$ cat config.mk
export PLATFORM = asap7
export DESIGN_NAME = uart_echo_buffer
export DESIGN_NICKNAME = d
export VERILOG_FILES = /design/src/rtl/uart_echo_pkg.sv /design/src/rtl/byte_fifo.sv /design/src/rtl/uart_echo_buffer.sv
export SDC_FILE = /design/constraint.sdc
export NUM_CORES = 1
export LEC_CHECK = 0
export BUFFER_PORTS_ARGS = -buffer_cell BUFx2_ASAP7_75t_R
export CAP_MARGIN = 20
export CORE_MARGIN = 1
export CORE_UTILIZATION = 30
export CORNER = BC
export CTS_CLUSTER_DIAMETER = 10
export DETAILED_ROUTE_END_ITERATION = 7
export GPL_TIMING_DRIVEN = 0
export SYNTH_ARGS = -nofsm -noshare
export SYNTH_HDL_FRONTEND = slang
export SYNTH_SLANG_ARGS = --single-unit
$ cat constraint.sdc
# times in ps, capacitances in fF
create_clock -name ipClk -period 480 [get_ports ipClk]
set_input_delay 72 -clock ipClk [delete_from_list [all_inputs] [get_ports ipClk]]
set_output_delay 72 -clock ipClk [all_outputs]
set_load 1 [all_outputs]
$ cat src/rtl/uart_echo_pkg.sv
// rtl/uart_echo_pkg.sv - shared constants, FSM state type and byte transform for the UART echo buffer
//
// Purpose : mode encodings, CR/LF characters, Tx FSM state enum and the
//           combinational case transform applied when a byte is loaded for Tx.
// Ports   : none (package).
package uart_echo_pkg;

   localparam logic [1:0] MODE_PASS   = 2'd0;
   localparam logic [1:0] MODE_TOGGLE = 2'd1;
   localparam logic [1:0] MODE_UPPER  = 2'd2;
   localparam logic [1:0] MODE_LOWER  = 2'd3;

   localparam logic [7:0] CHAR_CR = 8'h0D;
   localparam logic [7:0] CHAR_LF = 8'h0A;

   typedef enum logic [1:0] {
      ST_IDLE,
      ST_SEND,
      ST_WAIT
   } state_t;

   // Bit 5 is the ASCII case bit; only letters are touched, so CR/LF and all
   // other non-letters pass through unchanged in every mode.
   function automatic logic [7:0] transform(input logic [7:0] b, input logic [1:0] mode);
      logic       is_upper;
      logic       is_lower;
      logic [7:0] r;
      is_upper = (b >= 8'h41) && (b <= 8'h5A);
      is_lower = (b >= 8'h61) && (b <= 8'h7A);
      r        = b;
      case (mode)
         MODE_TOGGLE: if (is_upper || is_lower) r = b ^ 8'h20;
         MODE_UPPER:  if (is_lower)             r = b ^ 8'h20;
         MODE_LOWER:  if (is_upper)             r = b ^ 8'h20;
         default:                               r = b;
      endcase
      return r;
   endfunction

endpackage

$ cat src/rtl/byte_fifo.sv
// rtl/byte_fifo.sv - parametrised synchronous byte FIFO with level counter
//
// Purpose : DEPTH-entry byte queue; full/empty are derived from the level
//           counter, pointers wrap modulo DEPTH.
// Ports   : clk    in   clock, rising edge
//           rst    in   asynchronous active-high reset, empties the FIFO
//           push   in   write din (ignored when full)
//           din    in   byte to write
//           pop    in   discard head (ignored when empty)
//           head   out  oldest stored byte
//           level  out  occupancy, 0..DEPTH
//           full   out  level == DEPTH
//           empty  out  level == 0
module byte_fifo #(
   parameter  int DEPTH  = 16,
   localparam int ADDR_W = $clog2(DEPTH)
) (
   input  logic              clk,
   input  logic              rst,
   input  logic              push,
   input  logic [7:0]        din,
   input  logic              pop,
   output logic [7:0]        head,
   output logic [ADDR_W:0]   level,
   output logic              full,
   output logic              empty
);

   logic [7:0]        mem [DEPTH];
   logic [ADDR_W-1:0] wr_ptr;
   logic [ADDR_W-1:0] rd_ptr;
   logic              do_push;
   logic              do_pop;

   assign full    = (level == (ADDR_W+1)'(DEPTH));
   assign empty   = (level == '0);
   assign do_push = push && !full;
   assign do_pop  = pop && !empty;
   assign head    = mem[rd_ptr];

   always_ff @(posedge clk or posedge rst) begin
      if (rst) begin
         wr_ptr <= '0;
         rd_ptr <= '0;
         level  <= '0;
      end else begin
         if (do_push) wr_ptr <= wr_ptr + 1'b1;
         if (do_pop)  rd_ptr <= rd_ptr + 1'b1;
         case ({do_push, do_pop})
            2'b10:   level <= level + 1'b1;
            2'b01:   level <= level - 1'b1;
            default: level <= level;
         endcase
      end
   end

   // Storage needs no reset: the pointers and level define what is valid.
   always_ff @(posedge clk) begin
      if (do_push) mem[wr_ptr] <= din;
   end

endmodule

$ cat src/rtl/uart_echo_buffer.sv
// rtl/uart_echo_buffer.sv - buffered UART echo path with case transform and CR->CRLF expansion
//
// Purpose : queues received bytes, transforms them per ipMode at load time and
//           hands them to the UART transmitter via the Send/Busy handshake.
// Ports   : ipClk        in   clock, rising edge
//           ipReset      in   asynchronous active-high reset
//           ipRxData     in   received byte
//           ipRxValid    in   one-cycle strobe for ipRxData
//           ipMode       in   transform mode, sampled on each Tx load
//           opTxData     out  byte to transmitter, stable while in SEND
//           opTxSend     out  send request
//           ipTxBusy     in   transmitter busy
//           opLevel      out  FIFO occupancy (a CR awaiting its LF still counts)
//           opOverflow   out  sticky dropped-byte flag
//           opDropCount  out  saturating dropped-byte count
module uart_echo_buffer #(
   parameter  int DEPTH       = 16,
   parameter  int CRLF_EXPAND = 1,
   parameter  int DROP_W      = 8,
   localparam int ADDR_W      = $clog2(DEPTH)
) (
   input  logic              ipClk,
   input  logic              ipReset,
   input  logic [7:0]        ipRxData,
   input  logic              ipRxValid,
   input  logic [1:0]        ipMode,
   output logic [7:0]        opTxData,
   output logic              opTxSend,
   input  logic              ipTxBusy,
   output logic [ADDR_W:0]   opLevel,
   output logic              opOverflow,
   output logic [DROP_W-1:0] opDropCount
);

   import uart_echo_pkg::*;

   state_t     state;
   logic       lf_pending;
   logic [7:0] head;
   logic       fifo_full;
   logic       fifo_empty;
   logic       head_is_cr;
   logic       load_lf;
   logic       load_head;
   logic       pop;

   byte_fifo #(.DEPTH(DEPTH)) u_fifo (
      .clk   (ipClk),
      .rst   (ipReset),
      .push  (ipRxValid && !fifo_full),
      .din   (ipRxData),
      .pop   (pop),
      .head  (head),
      .level (opLevel),
      .full  (fifo_full),
      .empty (fifo_empty)
   );

   assign head_is_cr = (CRLF_EXPAND != 0) && (head == CHAR_CR);
   assign load_lf    = (state == ST_IDLE) && lf_pending;
   assign load_head  = (state == ST_IDLE) && !lf_pending && !fifo_empty && !ipTxBusy;
   // A CR being expanded stays in the FIFO until its LF is loaded.
   assign pop        = load_lf || (load_head && !head_is_cr);

   // Full is the registered level, so a push while full is dropped even if
   // a pop frees a slot on the same edge.
   always_ff @(posedge ipClk or posedge ipReset) begin
      if (ipReset) begin
         opOverflow  <= 1'b0;
         opDropCount <= '0;
      end else if (ipRxValid && fifo_full) begin
         opOverflow <= 1'b1;
         if (opDropCount != '1) opDropCount <= opDropCount + 1'b1;
      end
   end

   always_ff @(posedge ipClk or posedge ipReset) begin
      if (ipReset) begin
         state      <= ST_IDLE;
         opTxData   <= '0;
         opTxSend   <= 1'b0;
         lf_pending <= 1'b0;
      end else begin
         case (state)
            ST_IDLE: begin
               if (load_lf) begin
                  opTxData   <= CHAR_LF;
                  lf_pending <= 1'b0;
                  opTxSend   <= 1'b1;
                  state      <= ST_SEND;
               end else if (load_head) begin
                  opTxData   <= transform(head, ipMode);
                  lf_pending <= head_is_cr;
                  opTxSend   <= 1'b1;
                  state      <= ST_SEND;
               end
            end
            ST_SEND: begin
               if (ipTxBusy) begin
                  opTxSend <= 1'b0;
                  state    <= ST_WAIT;
               end
            end
            ST_WAIT: begin
               if (!ipTxBusy) state <= ST_IDLE;
            end
            default: state <= ST_IDLE;
         endcase
      end
   end

endmodule
$ cat asap7_excerpts/config.mk
# Some lines of asap7/config.mk
# A value set with ?= is a default, which the design's own settings replace.
export DONT_USE_CELLS          = *x1p*_ASAP7* *xp*_ASAP7*
export DONT_USE_CELLS          += SDF* ICG*
export IO_PLACER_H             ?= M4
export IO_PLACER_V             ?= M5
export PLACE_DENSITY ?= 0.60
export MIN_ROUTING_LAYER       ?= M2
export MIN_CLK_ROUTING_LAYER   ?= M4
export MAX_ROUTING_LAYER       ?= M7
$ cat asap7_excerpts/tech.lef
# Some lines of asap7/lef/asap7_tech_1x_201209.lef
LAYER M1
  TYPE ROUTING ;
  DIRECTION VERTICAL ;
  PITCH 0.036 ;
  WIDTH 0.018 ;
END M1
LAYER M2
  TYPE ROUTING ;
  DIRECTION HORIZONTAL ;
  WIDTH 0.018 ;
  PITCH 0.045 0.036 ;
END M2
LAYER M3
  TYPE ROUTING ;
  DIRECTION VERTICAL ;
  PITCH 0.036 ;
  WIDTH 0.018 ;
END M3
LAYER M4
  TYPE ROUTING ;
  DIRECTION HORIZONTAL ;
  PITCH 0.048 ;
  WIDTH 0.024 ;
END M4
LAYER M5
  TYPE ROUTING ;
  DIRECTION VERTICAL ;
  PITCH 0.048 ;
  WIDTH 0.024 ;
END M5
LAYER M6
  TYPE ROUTING ;
  DIRECTION HORIZONTAL ;
  PITCH 0.064 ;
  WIDTH 0.032 ;
END M6
LAYER M7
  TYPE ROUTING ;
  DIRECTION VERTICAL ;
  PITCH 0.064 ;
  WIDTH 0.032 ;
  TYPE ROUTING ;
  DIRECTION VERTICAL ;
END M7
# Some lines of asap7/lef/asap7sc7p5t_28_R_1x_220121a.lef
SITE asap7sc7p5t
  CLASS CORE ;
  SIZE 0.054 BY 0.270 ;
END asap7sc7p5t
$ cat asap7_excerpts/setRC.tcl
# Some lines of asap7/setRC.tcl
# kohm/um and fF/um, for estimates until the routed wires are extracted.
set_layer_rc -layer M2 -resistance 4.62311E-02 -capacitance 1.84542E-01
set_layer_rc -layer M3 -resistance 3.63251E-02 -capacitance 1.53955E-01
set_layer_rc -layer M4 -resistance 2.03083E-02 -capacitance 1.89434E-01
set_layer_rc -layer M5 -resistance 1.93005E-02 -capacitance 1.71593E-01
set_layer_rc -layer M6 -resistance 1.18619E-02 -capacitance 1.76146E-01
set_layer_rc -layer M7 -resistance 1.25311E-02 -capacitance 1.47030E-01
set_wire_rc -signal -resistance 3.23151E-02 -capacitance 1.73323E-01
set_wire_rc -clock -resistance 5.13971E-02 -capacitance 1.44549E-01
$ cat asap7_excerpts/cells.lib
/* Parts of the Liberty data used for synthesis and timing (excerpt, values as in the source). It
   holds, for a selection of cell families, the type with the most total area after synthesis of the
   first run. It also covers part of the worst setup path after synthesis of the first run. Delay
   tables are given for some arcs of that path. The other tables are samples, cut to their first
   index points. Units and nominal conditions, the same in each file, are given once. Everything
   else is left out. */
/* asap7/lib/NLDM/asap7sc7p5t_AO_RVT_FF_nldm_211120.lib.gz */
library (asap7sc7p5t_AO_RVT_FF_nldm_211120) {
  delay_model : table_lookup;
  capacitive_load_unit (1,ff);
  leakage_power_unit : "1pW";
  time_unit : "1ps";
  voltage_unit : "1V";
  nom_temperature : 0;
  nom_voltage : 0.77;
  operating_conditions (PVT_0P77V_0C) {
    process : 1;
    temperature : 0;
    voltage : 0.77;
  }
  cell (AO21x1_ASAP7_75t_R) {
    area : 0.08748;
    leakage_power () {
      value : 82.0151;
    }
    pin (Y) {
      direction : output;
      function : "(A1 * A2) + (B)";
      max_capacitance : 46.08;
    }
    pin (A1) {
      direction : input;
      capacitance : 0.620008;
      rise_capacitance : 0.620008;
      fall_capacitance : 0.611597;
    }
    pin (A2) {
      direction : input;
      capacitance : 0.634173;
      rise_capacitance : 0.634173;
      fall_capacitance : 0.634001;
    }
    pin (B) {
      direction : input;
      capacitance : 0.634463;
      rise_capacitance : 0.626818;
      fall_capacitance : 0.634463;
    }
  }
}
/* asap7/lib/NLDM/asap7sc7p5t_OA_RVT_FF_nldm_211120.lib.gz */
library (asap7sc7p5t_OA_RVT_FF_nldm_211120) {
  cell (OA211x2_ASAP7_75t_R) {
    area : 0.11664;
    leakage_power () {
      value : 109.87;
    }
    pin (Y) {
      direction : output;
      function : "(A1 * B * C) + (A2 * B * C)";
      max_capacitance : 92.16;
    }
    pin (A1) {
      direction : input;
      capacitance : 0.541166;
      rise_capacitance : 0.536639;
      fall_capacitance : 0.541166;
    }
    pin (A2) {
      direction : input;
      capacitance : 0.570419;
      rise_capacitance : 0.570067;
      fall_capacitance : 0.570419;
    }
    pin (B) {
      direction : input;
      capacitance : 0.437017;
      rise_capacitance : 0.437017;
      fall_capacitance : 0.430291;
    }
    pin (C) {
      direction : input;
      capacitance : 0.447261;
      rise_capacitance : 0.447261;
      fall_capacitance : 0.439142;
    }
  }
}
/* asap7/lib/NLDM/asap7sc7p5t_SIMPLE_RVT_FF_nldm_211120.lib.gz */
library (asap7sc7p5t_SIMPLE_RVT_FF_nldm_250407) {
  lu_table_template (delay_template_7x7) {
    variable_1 : input_net_transition;
    variable_2 : total_output_net_capacitance;
  }
  cell (AND3x2_ASAP7_75t_R) {
    area : 0.10206;
    pin (Y) {
      direction : output;
      function : "(A * B * C)";
      max_capacitance : 92.16;
      timing () {
        related_pin : "B";
        timing_sense : positive_unate;
        timing_type : combinational;
        cell_fall (delay_template_7x7) {
          index_1 ("5, 10, 20, 40, 80, 160, 320");
          index_2 ("1.44, 2.88, 5.76, 11.52, 23.04, 46.08, 92.16");
          values ( \
            "12.5425, 14.6587, 18.342, 25.2005, 38.6656, 65.4537, 118.988", \
            "14.2477, 16.3653, 20.0577, 26.9254, 40.396, 67.1874, 120.704", \
            "17.3403, 19.4744, 23.1829, 30.0643, 43.5342, 70.3312, 123.862", \
            "21.7552, 23.9988, 27.795, 34.7546, 48.2212, 75.0309, 128.579", \
            "27.762, 30.1917, 34.1374, 41.1527, 54.6565, 81.4606, 134.989", \
            "35.7951, 38.5148, 42.7565, 49.9432, 63.3999, 90.2077, 143.753", \
            "46.7191, 49.8669, 54.6076, 62.132, 75.7168, 102.492, 156.002" \
          );
        }
      }
    }
    pin (A) {
      direction : input;
      capacitance : 0.654126;
      rise_capacitance : 0.653265;
      fall_capacitance : 0.654126;
    }
    pin (B) {
      direction : input;
      capacitance : 0.612335;
      rise_capacitance : 0.612335;
      fall_capacitance : 0.60135;
    }
    pin (C) {
      direction : input;
      capacitance : 0.645518;
      rise_capacitance : 0.645518;
      fall_capacitance : 0.633676;
    }
  }
  cell (NAND2x1_ASAP7_75t_R) {
    area : 0.08748;
    cell_leakage_power : 73.0228;
    leakage_power () {
      value : 73.0228;
    }
    pin (Y) {
      direction : output;
      function : "(!A) + (!B)";
      max_capacitance : 46.08;
    }
    pin (A) {
      direction : input;
      capacitance : 1.07898;
      rise_capacitance : 1.07898;
      fall_capacitance : 1.04531;
    }
    pin (B) {
      direction : input;
      capacitance : 1.08055;
      rise_capacitance : 1.07894;
      fall_capacitance : 1.08055;
    }
  }
  cell (NOR2x1_ASAP7_75t_R) {
    area : 0.08748;
    cell_leakage_power : 45.8729;
    leakage_power () {
      value : 45.8729;
    }
    pin (Y) {
      direction : output;
      function : "(!A * !B)";
      max_capacitance : 46.08;
    }
    pin (A) {
      direction : input;
      capacitance : 1.08944;
      rise_capacitance : 1.05275;
      fall_capacitance : 1.08944;
    }
    pin (B) {
      direction : input;
      capacitance : 1.10419;
      rise_capacitance : 1.10419;
      fall_capacitance : 1.10223;
    }
  }
}
/* asap7/lib/NLDM/asap7sc7p5t_SEQ_RVT_FF_nldm_220123.lib */
library (asap7sc7p5t_SEQ_RVT_FF_nldm_220123) {
  lu_table_template (delay_template_7x7) {
    variable_1 : input_net_transition;
    variable_2 : total_output_net_capacitance;
  }
  power_lut_template (passive_power_template_7x1) {
    variable_1 : input_transition_time;
  }
  cell (DFFASRHQNx1_ASAP7_75t_R) {
    area : 0.37908;
    pin (QN) {
      direction : output;
      function : "IQN";
      max_capacitance : 46.08;
      timing () {
        related_pin : "CLK";
        timing_sense : non_unate;
        timing_type : rising_edge;
        cell_fall (delay_template_7x7) {
          index_1 ("5, 10, 20, 40, 80, 160, 320");
          index_2 ("0.72, 1.44, 2.88, 5.76, 11.52, 23.04, 46.08");
          values ( \
            "36.5224, 40.4407, 46.7566, 56.3899, 71.9257, 99.6584, 153.253", \
            "38.0546, 41.9779, 48.2945, 57.9249, 73.4601, 101.169, 154.744", \
            "40.8568, 44.7739, 51.0991, 60.73, 76.2625, 103.966, 157.508", \
            "45.0069, 48.9207, 55.2367, 64.8754, 80.4174, 108.155, 161.747", \
            "50.5199, 54.4289, 60.7485, 70.3828, 85.9414, 113.695, 167.257", \
            "57.7569, 61.6462, 67.9493, 77.5765, 93.1119, 120.851, 174.49", \
            "66.8251, 70.6945, 76.9778, 86.5942, 102.135, 129.85, 183.41" \
          );
        }
      }
    }
    pin (CLK) {
      direction : input;
      capacitance : 0.503152;
      rise_capacitance : 0.503152;
      fall_capacitance : 0.502958;
    }
    pin (D) {
      direction : input;
      capacitance : 0.623429;
      rise_capacitance : 0.623429;
      fall_capacitance : 0.620511;
    }
    pin (RESETN) {
      direction : input;
      capacitance : 0.802909;
      rise_capacitance : 0.802909;
      fall_capacitance : 0.800303;
    }
    pin (SETN) {
      direction : input;
      capacitance : 1.16446;
      rise_capacitance : 1.16211;
      fall_capacitance : 1.16446;
    }
    ff (IQN,IQNN) {
      clear : "!SETN";
      clocked_on : "CLK";
      next_state : "!D";
      preset : "!RESETN";
    }
  }
  cell (DFFHQNx1_ASAP7_75t_R) {
    area : 0.2916;
    leakage_power () {
      value : 150.698;
    }
    pin (QN) {
      direction : output;
      function : "IQN";
      max_capacitance : 46.08;
    }
    pin (CLK) {
      direction : input;
      capacitance : 0.52201;
      rise_capacitance : 0.517449;
      fall_capacitance : 0.52201;
      internal_power () {
        when : "(!D * !QN)";
        fall_power (passive_power_template_7x1) {
          index_1 ("5, 10");
          values ( \
            "0.729938, 0.724046" \
          );
        }
      }
    }
    pin (D) {
      direction : input;
      capacitance : 0.62135;
      rise_capacitance : 0.62135;
      fall_capacitance : 0.619256;
    }
    ff (IQN,IQNN) {
      clocked_on : "CLK";
      next_state : "!D";
    }
  }
}
* Cells and area after synthesis of the first run, for the excerpt's cell types
** Instances and area
- DFFHQNx1 :: number 128, area 37.325 µm²
- AO21x1 :: number 148, area 12.947 µm²
- DFFASRHQNx1 :: number 34, area 12.889 µm²
- NOR2x1 :: number 137, area 11.985 µm²
- NAND2x1 :: number 91, area 7.961 µm²
- OA211x2 :: number 30, area 3.499 µm²
- AND3x2 :: number 2, area 0.204 µm²
- types not in the excerpt (35) :: number 284, area 26.448 µm²
- total :: number 854, area 113.257 µm²

* Worst setup path after synthesis of the first run, arc by arc
OpenSTA, ideal clock, no wires.
** Launch
- Path kind :: register -> register
- Launch clock arrival :: 0.0 ps
** Arc by arc
- DFFASRHQNx1 :: timing arc CLK->QN, edge in and out rise->fall, input transition 0.0 ps, fanout 3, load capacitance 3.74 fF, cell delay 48.1 ps, arrival at the output 48.1 ps
- BUFx4f :: timing arc A->Y, edge in and out fall->fall, input transition 30.9 ps, fanout 10, load capacitance 6.09 fF, cell delay 22.5 ps, arrival at the output 70.6 ps
- BUFx2 :: timing arc A->Y, edge in and out fall->fall, input transition 11.7 ps, fanout 10, load capacitance 9.79 fF, cell delay 26.4 ps, arrival at the output 97.0 ps
- OA211x2 :: timing arc A2->Y, edge in and out fall->fall, input transition 27.0 ps, fanout 1, load capacitance 0.63 fF, cell delay 27.0 ps, arrival at the output 124.0 ps
- OR4x1 :: timing arc D->Y, edge in and out fall->fall, input transition 9.2 ps, fanout 3, load capacitance 2.49 fF, cell delay 32.5 ps, arrival at the output 156.5 ps
- AO211x2 :: timing arc A2->Y, edge in and out fall->fall, input transition 19.3 ps, fanout 2, load capacitance 1.11 fF, cell delay 19.3 ps, arrival at the output 175.8 ps
- OR5x2 :: timing arc A->Y, edge in and out fall->fall, input transition 7.0 ps, fanout 4, load capacitance 2.67 fF, cell delay 35.6 ps, arrival at the output 211.4 ps
- AND3x2 :: timing arc B->Y, edge in and out fall->fall, input transition 17.4 ps, fanout 2, load capacitance 1.98 fF, cell delay 17.3 ps, arrival at the output 228.7 ps
- BUFx6f :: timing arc A->Y, edge in and out fall->fall, input transition 8.3 ps, fanout 10, load capacitance 9.48 fF, cell delay 16.2 ps, arrival at the output 244.9 ps
- AND2x2 :: timing arc B->Y, edge in and out fall->fall, input transition 11.5 ps, fanout 1, load capacitance 1.65 fF, cell delay 16.4 ps, arrival at the output 261.3 ps
- FAx1 :: timing arc CI->CON, edge in and out fall->rise, input transition 7.9 ps, fanout 6, load capacitance 4.88 fF, cell delay 36.2 ps, arrival at the output 297.5 ps
- AND5x1 :: timing arc C->Y, edge in and out rise->rise, input transition 71.1 ps, fanout 1, load capacitance 0.68 fF, cell delay 36.3 ps, arrival at the output 333.8 ps
- INVx1 :: timing arc A->Y, edge in and out rise->fall, input transition 13.2 ps, fanout 1, load capacitance 0.62 fF, cell delay 6.1 ps, arrival at the output 339.8 ps
- OA21x2 :: timing arc A1->Y, edge in and out fall->fall, input transition 6.7 ps, fanout 1, load capacitance 0.92 fF, cell delay 16.5 ps, arrival at the output 356.3 ps
- XNOR2x2 :: timing arc B->Y, edge in and out fall->rise, input transition 6.9 ps, fanout 1, load capacitance 0.62 fF, cell delay 19.6 ps, arrival at the output 375.9 ps
** At the end point
- Arrival :: 375.9 ps
- Required time :: 465.3 ps
- Slack :: 89.5 ps

==> results of run 1 <==
## worst max-delay path, cell delays in order (launching register included)
cell and delay [ps]:
DFFASRHQNx1 53, BUFx4f 24, BUFx2 32, OA211x2 31, OR4x1 38, AO211x2 21, OR5x2 37, AND3x2 18
BUFx6f 17, AND2x2 17, FAx1 40, AND5x1 37, INVx1 6, OA21x2 17, XNOR2x2 20
## layer usage
metal | global-route usage (%) | vias to the layer above | share of wire, %
M1 | - | 2986 | -
M2 | 16.47 | 4345 | 45
M3 | 12.34 | 376 | 46
M4 | 1.836 | 27 | 7.7
M5 | 1.204 | 0 | 1.2
M6 | 0 | 0 | 0
M7 | 0 | - | 0
## power by group
part           total [uW]  leakage [uW]  switching [uW]  internal (uW)
Combinational        1450        0.0456             699            752
Sequential           1180        0.0235             215            968
Clock                 511       0.00530             221            290
Total                3150        0.0744            1130           2010
## worst min path at each step
stage / from / to / depth (start not counted)
after floorplan: opOverflow$_DFFE_PP0P_ / opOverflow$_DFFE_PP0P_ / 1
after global placement: opOverflow$_DFFE_PP0P_ / opOverflow$_DFFE_PP0P_ / 1
after detailed placement: opOverflow$_DFFE_PP0P_ / opOverflow$_DFFE_PP0P_ / 1
after CTS: ipTxBusy / state[1]$_DFFE_PP0P_ / 2
after global routing: ipTxBusy / state[1]$_DFFE_PP0P_ / 2
final: ipTxBusy / state[1]$_DFFE_PP0P_ / 2
## registers in the layout, summed over array words and instances, names as in the netlist
name,flops
opDropCount,8
u_fifo.wr_ptr,4
u_fifo.rd_ptr,4
state,2
u_fifo.mem,128
opTxData,8
u_fifo.level,5
opTxSend,1
opOverflow,1
lf_pending,1
## cells in the mapped netlist, types with 2 or more instances
master and count:
AO21x1 148, NOR2x1 137, DFFHQNx1 128, NAND2x1 91, INVx1 65, BUFx2 40, AND2x2 36, DFFASRHQNx1 34
OA211x2 30, AO33x2 14, OA21x2 14, AND3x1 12, OAI21x1 11, OR3x1 10, XNOR2x2 9, BUFx3 7
OR4x1 6, AND4x1 5, AO22x1 5, AOI21x1 5, AOI22x1 4, BUFx6f 4, OAI22x1 4, OR2x2 4
XNOR2x1 4, AND2x4 3, AO32x1 3, AND3x2 2, AND5x1 2, AO211x2 2, BUFx12f 2, BUFx4f 2
NAND3x1 2
## metrics by stage
step / total power (uW) / setup WS, ps / cells / utilization, %
floorplan: 2444 / 89.47 / 887 / -
global placement: 2640 / 58.10 / 1065 / 32.68
detailed placement: 2644 / 58.96 / 1065 / 32.68
CTS: 3150 / 55.91 / 1097 / 34.39
global route: 3246 / 41.28 / 1098 / 34.46
finish: 3145 / 50.14 / 1098 / 34.46
## area by class of cell
cell class / instances / area share, %
Multi-Input combinational cell: 569 / 43.07
Sequential cell: 162 / 39.21
Buffer: 55 / 3.802
Clock buffer: 22 / 3.643
Tap cell: 142 / 3.233
Inverter: 67 / 2.322
Timing Repair Buffer: 37 / 2.254
Clock inverter: 10 / 1.309
Tie cell: 34 / 1.161
## logic make-up after synthesis
| family | Yosys count |
|---|---|
| compound gates | 242 |
| buf+inv | 122 |
| flops | 162 |
| fa+ha+maj | 1 |
| other cells | 1 |
| simple gates | 312 |
| xor+xnor | 14 |
==> impl_metrics.tcl, run 1 <==
set metrics [dict create \
    synth_area_leaders "DFFHQNx1, AO21x1, DFFASRHQNx1" \
    seq_area_um2 50.21 \
    synth_simple_gate_area_share_pct 24.67 \
    ios 37 \
    slew_viol_final 0 \
    setup_viol 0 \
    min_period_ps 429.9 \
    die-area_um2 459.2 \
    grt_usage_pct 6.529 \
    pwr_density_cell_nw_per_um2 24560 \
    end_kind "register" \
    place_hpwl_um 1804 \
    setup_tns_ps 0 \
    fmax_mhz 2326 \
    wl_m2_um 1097 \
    fp.dieW_um 21.43 \
    crit_start "u_fifo.rd_ptr[0]$_DFFE_PP0P_" \
    dr_total_vias 7734 \
    rsz0062_at_grt "no" \
    cp-endpoint "u_fifo.level[4]$_DFFE_PP0P_" \
    ys_async_sr_fraction_pct 20.99 \
    grt-ovfl-total 0 \
    layout-drive-gt1-share_pct 25.42 \
    layout_commonest_cell "AO21x1" \
    rr_startpoint "u_fifo.rd_ptr[0]$_DFFE_PP0P_" \
    ir_worst_vdd_v 0.005201 \
    cts_buffers 17 \
    cts_root_buffer "BUFx4" \
    synth_cell_types 42 \
    cts_setup_buffers 0 \
    yosys_most_used_dff "DFFHQNx1" \
    run_status "completed" \
    synth_compound_area_share_pct 21.82 \
    stdcell_area_um2 128.1 \
    place_congestion 0.5654 \
    worstMarginPinSlew_ps 105.8 \
    startpoint_type "register" \
    finalHoldViolCount 0 \
    fill_cells 1766 \
    wl_m4_um 188 \
    synth_top_area_cell "DFFHQNx1" \
    avgSynthCellArea_um2 0.1326 \
    postSynthCellCount 854 \
    grt_pass1_vias 6760 \
    maxCapViolations 0 \
    start_util_pct 30.48 \
    ctsHoldBuffers 0 \
    yosys.area_share.xor_xnor_pct 2.034 \
    clk_pin_slew_ps 13 \
    io_buffers 36 \
    cts.repair.resized 0 \
    grt_max_degree 35 \
    drtIter0Drc 187 \
    antenna_cells 0 \
    netlist_area_um2 113.3 \
    period_share_pct 89.55 \
    syn_to_final_growth_pct 13.08 \
    drc 0 \
    path_max_fanout 10 \
    yosysWarnings 1 \
    clock_skew_ps 4.553 \
    fin_nets 958 \
    cts.sinks 162 \
    worstPathArrival_ps 479 \
    synth_comb_area_leader "simple AND/OR/NAND/NOR gates" \
    holdCritPathClass "in2reg" \
    post-synth-top-area-fraction_pct 32.96 \
    final_cell_mix "AO21x1, NOR2x1, DFFHQNx1" \
    clkLatencyLatePin_ps 64 \
    via_per_inst 7.044 \
    yosys.area_share.adder_pct 0.1802 \
    leakage_uw 0.07440 \
    wl_per_cell_um 2.237 \
    cp.required_ps 529 \
    rr_worst_depth 14 \
    cts_max_path_buffers 2 \
    dpl_cell_area_um2 121.5 \
    core_area_um2 371.6 \
    fin_hold_ws_ps 24.36 \
    dr.pass1.iters 4 \
    postRouteAntennaNets 0 \
    seq_area_frac_synth_pct 44.34 \
    ys_seq_elements 162 \
    r2r_end "u_fifo.level[4]$_DFFE_PP0P_" \
    htreeDepth 4 \
    slew-limit-headroom_pct 66.94 \
    multi_input_area_um2 55.16 \
    cts_tree "done" \
    wirelength_um 2456 \
    chipHeight_um 21.43 \
    grt_pass1_wl_um 3743 \
    rows 71 \
    dr_wl_m3_um 1138 \
    regToRegSetupSlack_ps 50 \
    path_class "reg2reg" \
]
Power figures use the tool's default switching activity.
==> run 2, diff against run 1 <==
Settings changed: ABC_CLOCK_PERIOD_IN_PS from default to 350, CELL_PAD_IN_SITES_DETAIL_PLACEMENT from default to 0, CELL_PAD_IN_SITES_GLOBAL_PLACEMENT from default to 2, PLACE_DENSITY_LB_ADDON from default to 0.1.
Clock period 480 ps to 350 ps, I/O delays scaled along.
==> run 2 against run 1 <==
  * The run now ends with setup timing unresolved
  * Via count fell by 0.74%
  * Power rose by 42%
  * Die area did not move
  * Clock power rose by 35%
  * Global-route usage rose by 1.1 points
  * Sequential cell count did not move
  * Clock-buffer cell count rose by 3
  * Largest power group unchanged
==> impl_metrics.tcl, run 2 (synthesis gave the netlist of run 1 again) <==
set metrics [dict create \
    min_from "ipRxData[1]" \
    cp.required_ps 402 \
    cts_tree "done" \
    maxCapViolations 0 \
    rows 71 \
    period_share_pct 111.0 \
    die-area_um2 459.2 \
    core_area_um2 371.6 \
    holdPathStages 2 \
    run_status "complete, but fails checks" \
    grt_pass1_vias 6919 \
    via_per_inst 6.836 \
    cts_buffers 17 \
    slew_viol_final 0 \
    holdCritPathClass "in2reg" \
    violations "setup timing" \
    min_period_ps 388.6 \
    cts.sinks 162 \
    start_util_pct 30.48 \
    layout_commonest_cell "AO21x1" \
    dr_total_vias 7677 \
    rr_worst_depth 16 \
    antenna_cells 0 \
    wl_per_cell_um 2.555 \
    grt_max_degree 35 \
    ios 37 \
    reg_top3 "u_fifo.mem x128, opDropCount x8, opTxData x8" \
    drc 0 \
    dr.pass1.iters 4 \
    io_buffers 36 \
    worstMarginPinSlew_ps 107.4 \
    fmax_mhz 2574 \
    startpoint_type "register" \
    grt-ovfl-total 0 \
    top_register "u_fifo.mem" \
    wirelength_um 2869 \
    r2r_end "u_fifo.level[4]$_DFFE_PP0P_" \
    setup_viol 3 \
    path_max_fanout 7 \
    slew-limit-headroom_pct 66.44 \
    rsz0062_at_grt "yes" \
    cts_max_path_buffers 2 \
    clk_pin_slew_ps 14 \
    place_congestion 0.5566 \
    place_hpwl_um 2074 \
    clock_skew_ps 4.770 \
    leakage_uw 0.07702 \
    htreeDepth 4 \
    path_class "reg2reg" \
    hold_path_end "u_fifo.mem[12][1]$_DFFE_PP_" \
    setup_tns_ps -90.11 \
    post-place-ws_ps -79.18 \
    ir_worst_vdd_v 0.006497 \
    setup_slack_ps -38.57 \
    worstPathArrival_ps 441 \
    drtIter0Drc 142 \
    chipHeight_um 21.43 \
    fin_nets 985 \
    fin_hold_ws_ps 7.898 \
    cts_root_buffer "BUFx4" \
    dpl_cell_area_um2 121.5 \
    finalHoldViolCount 0 \
    final_cell_mix "AO21x1, NOR2x1, DFFHQNx1" \
    largest_reg_flops 128 \
    clkLatencyLatePin_ps 66 \
    postRouteAntennaNets 0 \
    fp.dieW_um 21.43 \
    grt_pass1_wl_um 4164 \
    stdcell_area_um2 130.3 \
    grt_usage_pct 7.664 \
    fin_util_pct 35.07 \
    syn_to_final_growth_pct 15.08 \
    end_kind "register" \
    layout-drive-gt1-share_pct 27.52 \
    regToRegSetupSlack_ps -39 \
    pwr_density_cell_nw_per_um2 34210 \
    rr_startpoint "u_fifo.rd_ptr[0]$_DFFE_PP0P_" \
]
## run 2: metal layers
metal | vias up | share of wire [%] | wire (um) | track usage (%)
M7 | - | 0 | 0 | 0
M6 | 0 | 0 | 0 | 0
M5 | 0 | 1.3 | 37 | 1.425
M4 | 36 | 3.6 | 104 | 1.870
M3 | 215 | 49 | 1414 | 15.71
M2 | 4387 | 46 | 1311 | 18.14
M1 | 3039 | - | - | -
## run 2: critical path, stage by stage, from the launching register on
cell and delay (ps):
DFFASRHQNx1 56, INVx3 22, BUFx6f 20, BUFx6f 13, NAND2x1 5, AO33x2 30, OR3x1 19, AO21x2 21
OR5x2 41, AND3x4 22, AND2x4 14, FAx1 14, BUFx3 18, AND5x1 30, INVx1 6, OA21x2 17
XNOR2x2 20
## run 2: what timing repair did
action / 4_1_cts / 5_1_grt
setup buffers: 17 / 9
pin swaps: 4 / 5
setup endpoints to repair: 3 / 3
hold buffers: 1 / 0
gates cloned: 1 / 0
hold endpoints to repair: 1 / 0
gates resized for setup: 18 / 3
## run 2: worst max path at each step
stage | start | endpoint | slack, ps | depth (start not counted)
2_1_floorplan | u_fifo.rd_ptr[0]$_DFFE_PP0P_ | u_fifo.level[4]$_DFFE_PP0P_ | -36 | 15
3_3_place_gp | u_fifo.rd_ptr[0]$_DFFE_PP0P_ | u_fifo.level[4]$_DFFE_PP0P_ | -81 | 15
3_5_place_dp | u_fifo.rd_ptr[0]$_DFFE_PP0P_ | u_fifo.level[4]$_DFFE_PP0P_ | -79 | 15
4_1_cts | u_fifo.rd_ptr[0]$_DFFE_PP0P_ | u_fifo.level[4]$_DFFE_PP0P_ | -42 | 15
5_1_grt | u_fifo.rd_ptr[0]$_DFFE_PP0P_ | u_fifo.level[4]$_DFFE_PP0P_ | -45 | 16
6_report | u_fifo.rd_ptr[0]$_DFFE_PP0P_ | u_fifo.level[4]$_DFFE_PP0P_ | -39 | 16
## run 2: layout make-up
class | count | area, um2
clock inverters | 5 | 0.4520
inverters | 67 | 2.989
well taps | 142 | 4.141
tie cells | 34 | 1.487
plain buffers | 54 | 5.161
clock buffers | 25 | 5.001
multi-input cells | 569 | 55.35
repair buffers | 65 | 5.540
fillers | 1922 | 241.3
flip-flops and latches | 162 | 50.21
## run 2: per-stage QoR
| step | std cells | power, uW |
|---|---|---|
| global route | 1123 | 4620 |
| finish | 1123 | 4458 |
| detailed placement | 1065 | 3666 |
| global placement | 1065 | 3667 |
| floorplan | 887 | 3351 |
| CTS | 1113 | 4446 |
## run 2: power breakdown
group	total (uW)	leakage, uW	switching (uW)	internal [uW]
clock	690	0.00509	282	408
sequential	1620	0.0235	296	1330
combinational	2140	0.0484	1000	1140
total	4460	0.0770	1580	2880
==> run 3, diff against run 2 <==
Settings changed: PLACE_DENSITY from default to 0.64, PLACE_DENSITY_LB_ADDON 0.1 to default, SYNTH_HIERARCHICAL from default to 1, SYNTH_MINIMUM_KEEP_SIZE from default to 0.
==> run 3 against run 2 <==
  * The run still ends with setup timing unresolved
  * Worst hold slack worse by 1.9 ps
  * Global-route usage up 1.1 points
  * Core utilization is essentially flat
  * Critical path depth up 3
  * Synthesized cell count rose by 13%
  * Power up 0.93%
  * Clock skew grew 1.2 ps
  * Non-clock buffer count up 7
  * Cell count is 9.9% higher
  * Clock-buffer cell count grew 2
  * Maximum frequency down 15%
  * Routed wire length rose by 20%
==> impl_metrics.tcl, run 3 <==
set metrics [dict create \
    leakage_uw 0.08099 \
    avgSynthCellArea_um2 0.1227 \
    htreeDepth 4 \
    run_status "complete, but fails checks" \
    drc 0 \
    fill_cells 2011 \
    wirelength_um 3439 \
    grt_usage_pct 8.720 \
    largest_reg_flops 128 \
    grt_pass1_vias 7864 \
    dr.pass1.iters 4 \
    setup_tns_ps -436.3 \
    finalHoldViolCount 0 \
    cp.required_ps 400 \
    synth.most_common_cell "INVx1" \
    yosys_most_used_dff "DFFHQNx1" \
    period_share_pct 130.2 \
    yosysWarnings 33 \
    path_class "reg2reg" \
    cts.sinks 162 \
    reg_top3 "u_fifo/mem x128, opDropCount x8, opTxData x8" \
    rows 73 \
    slew-limit-headroom_pct 59.14 \
    start_util_pct 30.35 \
    fin_hold_ws_ps 5.995 \
    drtIter0Drc 248 \
    holdCritPathClass "in2async" \
    max_stage_delay_ps 50 \
    fin_nets 1091 \
    grt-ovfl-total 0 \
    layout_commonest_cell "INVx1" \
    cts_root_buffer "BUFx4" \
    fmax_mhz 2194 \
    rsz0062_at_grt "yes" \
    postRouteAntennaNets 0 \
    violations "setup timing" \
    fin_util_pct 35.03 \
    startpoint_type "register" \
    layout-drive-gt1-share_pct 28.03 \
    slew_viol_final 0 \
    path_max_fanout 8 \
    die-area_um2 478.6 \
    clock_skew_ps 5.947 \
    setup_viol 9 \
    clkLatencyLatePin_ps 66 \
    via_per_inst 7.157 \
    synth_top_area_cell "DFFHQNx1" \
    final_cell_mix "INVx1, AND3x1, AO21x1" \
    ys_async_sr_fraction_pct 20.99 \
    ios 37 \
    place_congestion 0.6062 \
    maxCapViolations 0 \
    fp.dieW_um 21.88 \
    post-synth-top-area-fraction_pct 31.48 \
    io_buffers 36 \
    seq_area_frac_synth_pct 42.36 \
    chipHeight_um 21.88 \
    netlist_area_um2 118.6 \
    worstPathArrival_ps 506 \
    finalNonFillerCells 1234 \
    antenna_cells 0 \
    ys_seq_elements 162 \
    postSynthCellCount 966 \
    end_kind "register" \
    core_area_um2 390.6 \
    synth_area_leaders "DFFHQNx1, DFFASRHQNx1, AND3x1" \
    top_register "u_fifo/mem" \
    cts_buffers 17 \
    placed_cells_incl_taps 1180 \
    ys_top_cells_by_count "INVx1, AND3x1, AO21x1" \
    place_hpwl_um 2404 \
    seq_area_um2 50.21 \
    multi_input_area_um2 55.81 \
    clk_pin_slew_ps 13 \
    cts_max_path_buffers 2 \
    pwr_density_cell_nw_per_um2 32880 \
    path_cells "BUFx6f > BUFx12f > BUFx12f > NAND2x1 > OA211x2 > OA33x2 > AND2x4 > OR4x1 > OR4x1 > AO32x2 > INVx5 > AO21x2 > AOI21x1 > FAx1 > INVx1 > FAx1 > INVx1 > AND5x1 > AO221x1" \
    synth_cell_types 41 \
    syn_to_final_growth_pct 15.43 \
    crit_slowest_cell "FAx1" \
    grt_pass1_wl_um 4959 \
    grt_max_degree 22 \
    wl_per_cell_um 2.787 \
    setup_slack_ps -105.9 \
    ir_worst_vdd_v 0.005896 \
    worstMarginPinSlew_ps 130.8 \
    min_period_ps 455.9 \
    dr_total_vias 8832 \
    cts_tree "done" \
]
## run 3: changes by cell type in the layout (fill, tap and decap cells not counted), sizes merged, moves of 6 or more
cell and change:
OA21 -11, NOR2 -129, OA211 +38, OR2 +6, BUF +9, OA33 +15
AND3 +120, AND2 -18, AO33 -14, AO21 -17, INV +108
## run 3: final timing paths
check / from / endpoint / slack [ps] / cells after the start
max: u_fifo/rd_ptr[1]$_DFFE_PP0P_ / u_fifo/level[2]$_DFFE_PP0P_ / -106 / 19
min: ipReset / u_fifo/level[3]$_DFFE_PP0P_ / 6 / 2
max reg2reg: u_fifo/rd_ptr[1]$_DFFE_PP0P_ / u_fifo/level[2]$_DFFE_PP0P_ / -106 / 19
min reg2reg: opOverflow$_DFFE_PP0P_ / opOverflow$_DFFE_PP0P_ / 38 / 1
max in group asynchronous: ipReset / opTxData[5]$_DFFE_PP0P_ / 304 / 2
min in group ipClk: ipTxBusy / state[0]$_DFFE_PP0P_ / 8 / 3
## run 3: through the flow
stage          total power, uW  setup slack (ps)  instance area (um2)
2_1_floorplan             3257            -110.5                121.1
3_3_place_gp              3618            -170.8                128.0
3_5_place_dp              3614            -169.1                128.0
4_1_cts                   4490            -107.9                136.4
5_1_grt                   4647            -119.0                136.8
6_report                  4500            -105.9                136.8
## run 3: logic make-up (layout without fill, tap and decap cells)
family / after synthesis / in the layout / synth area share, %
buffers and inverters: 243 / 333 / 10.91
adder cells (fa/ha/maj): 2 / 2 / 0.3444
XOR/XNOR: 14 / 14 / 1.906
AND/OR/NAND/NOR: 297 / 297 / 22.40
other: 2 / 34 / 0.07379
flip-flops: 162 / 162 / 42.36
AO/OA/AOI/OAI: 246 / 246 / 22.01
## run 3: power by group
group	total [uW]	internal (uW)	switching (uW)
clock	758	472	287
sequential	1450	1260	186
combinational	2290	1130	1160
total	4500	2860	1640
## run 3: final cells by class
| cell class | instances | share of cell area, % |
|---|---|---|
| Tap cell | 146 | 3.111 |
| Buffer | 66 | 4.507 |
| Inverter | 175 | 5.679 |
| Timing Repair Buffer | 60 | 3.654 |
| Multi-Input combinational cell | 559 | 40.78 |
| Sequential cell | 162 | 36.69 |
| Clock inverter | 5 | 0.2450 |
| Tie cell | 34 | 1.087 |
| Clock buffer | 27 | 4.240 |
## run 3: repair_timing
item,4_1_cts,5_1_grt
hold buffers,1,0
setup endpoints to repair,9,8
setup buffers,19,4
gates cloned,1,0
resized for setup,24,7
hold endpoints to repair,1,0
pin swaps,13,15
## run 3: critical path: cells and delay by family, from the launching register on
| kind | cells | cell delay, ps |
|---|---|---|
| buffers and inverters | 6 | 79 |
| adder cells (fa/ha/maj) | 2 | 73 |
| flip-flops | 1 | 42 |
| AND/OR/NAND/NOR | 5 | 107 |
| AO/OA/AOI/OAI | 6 | 131 |
## run 3: per-layer routing
metal,global-route usage (%),routed length [um]
M2,22.29,1620
M3,16.61,1595
M4,1.785,173
M5,1.880,51
M6,0,0
M7,0,0
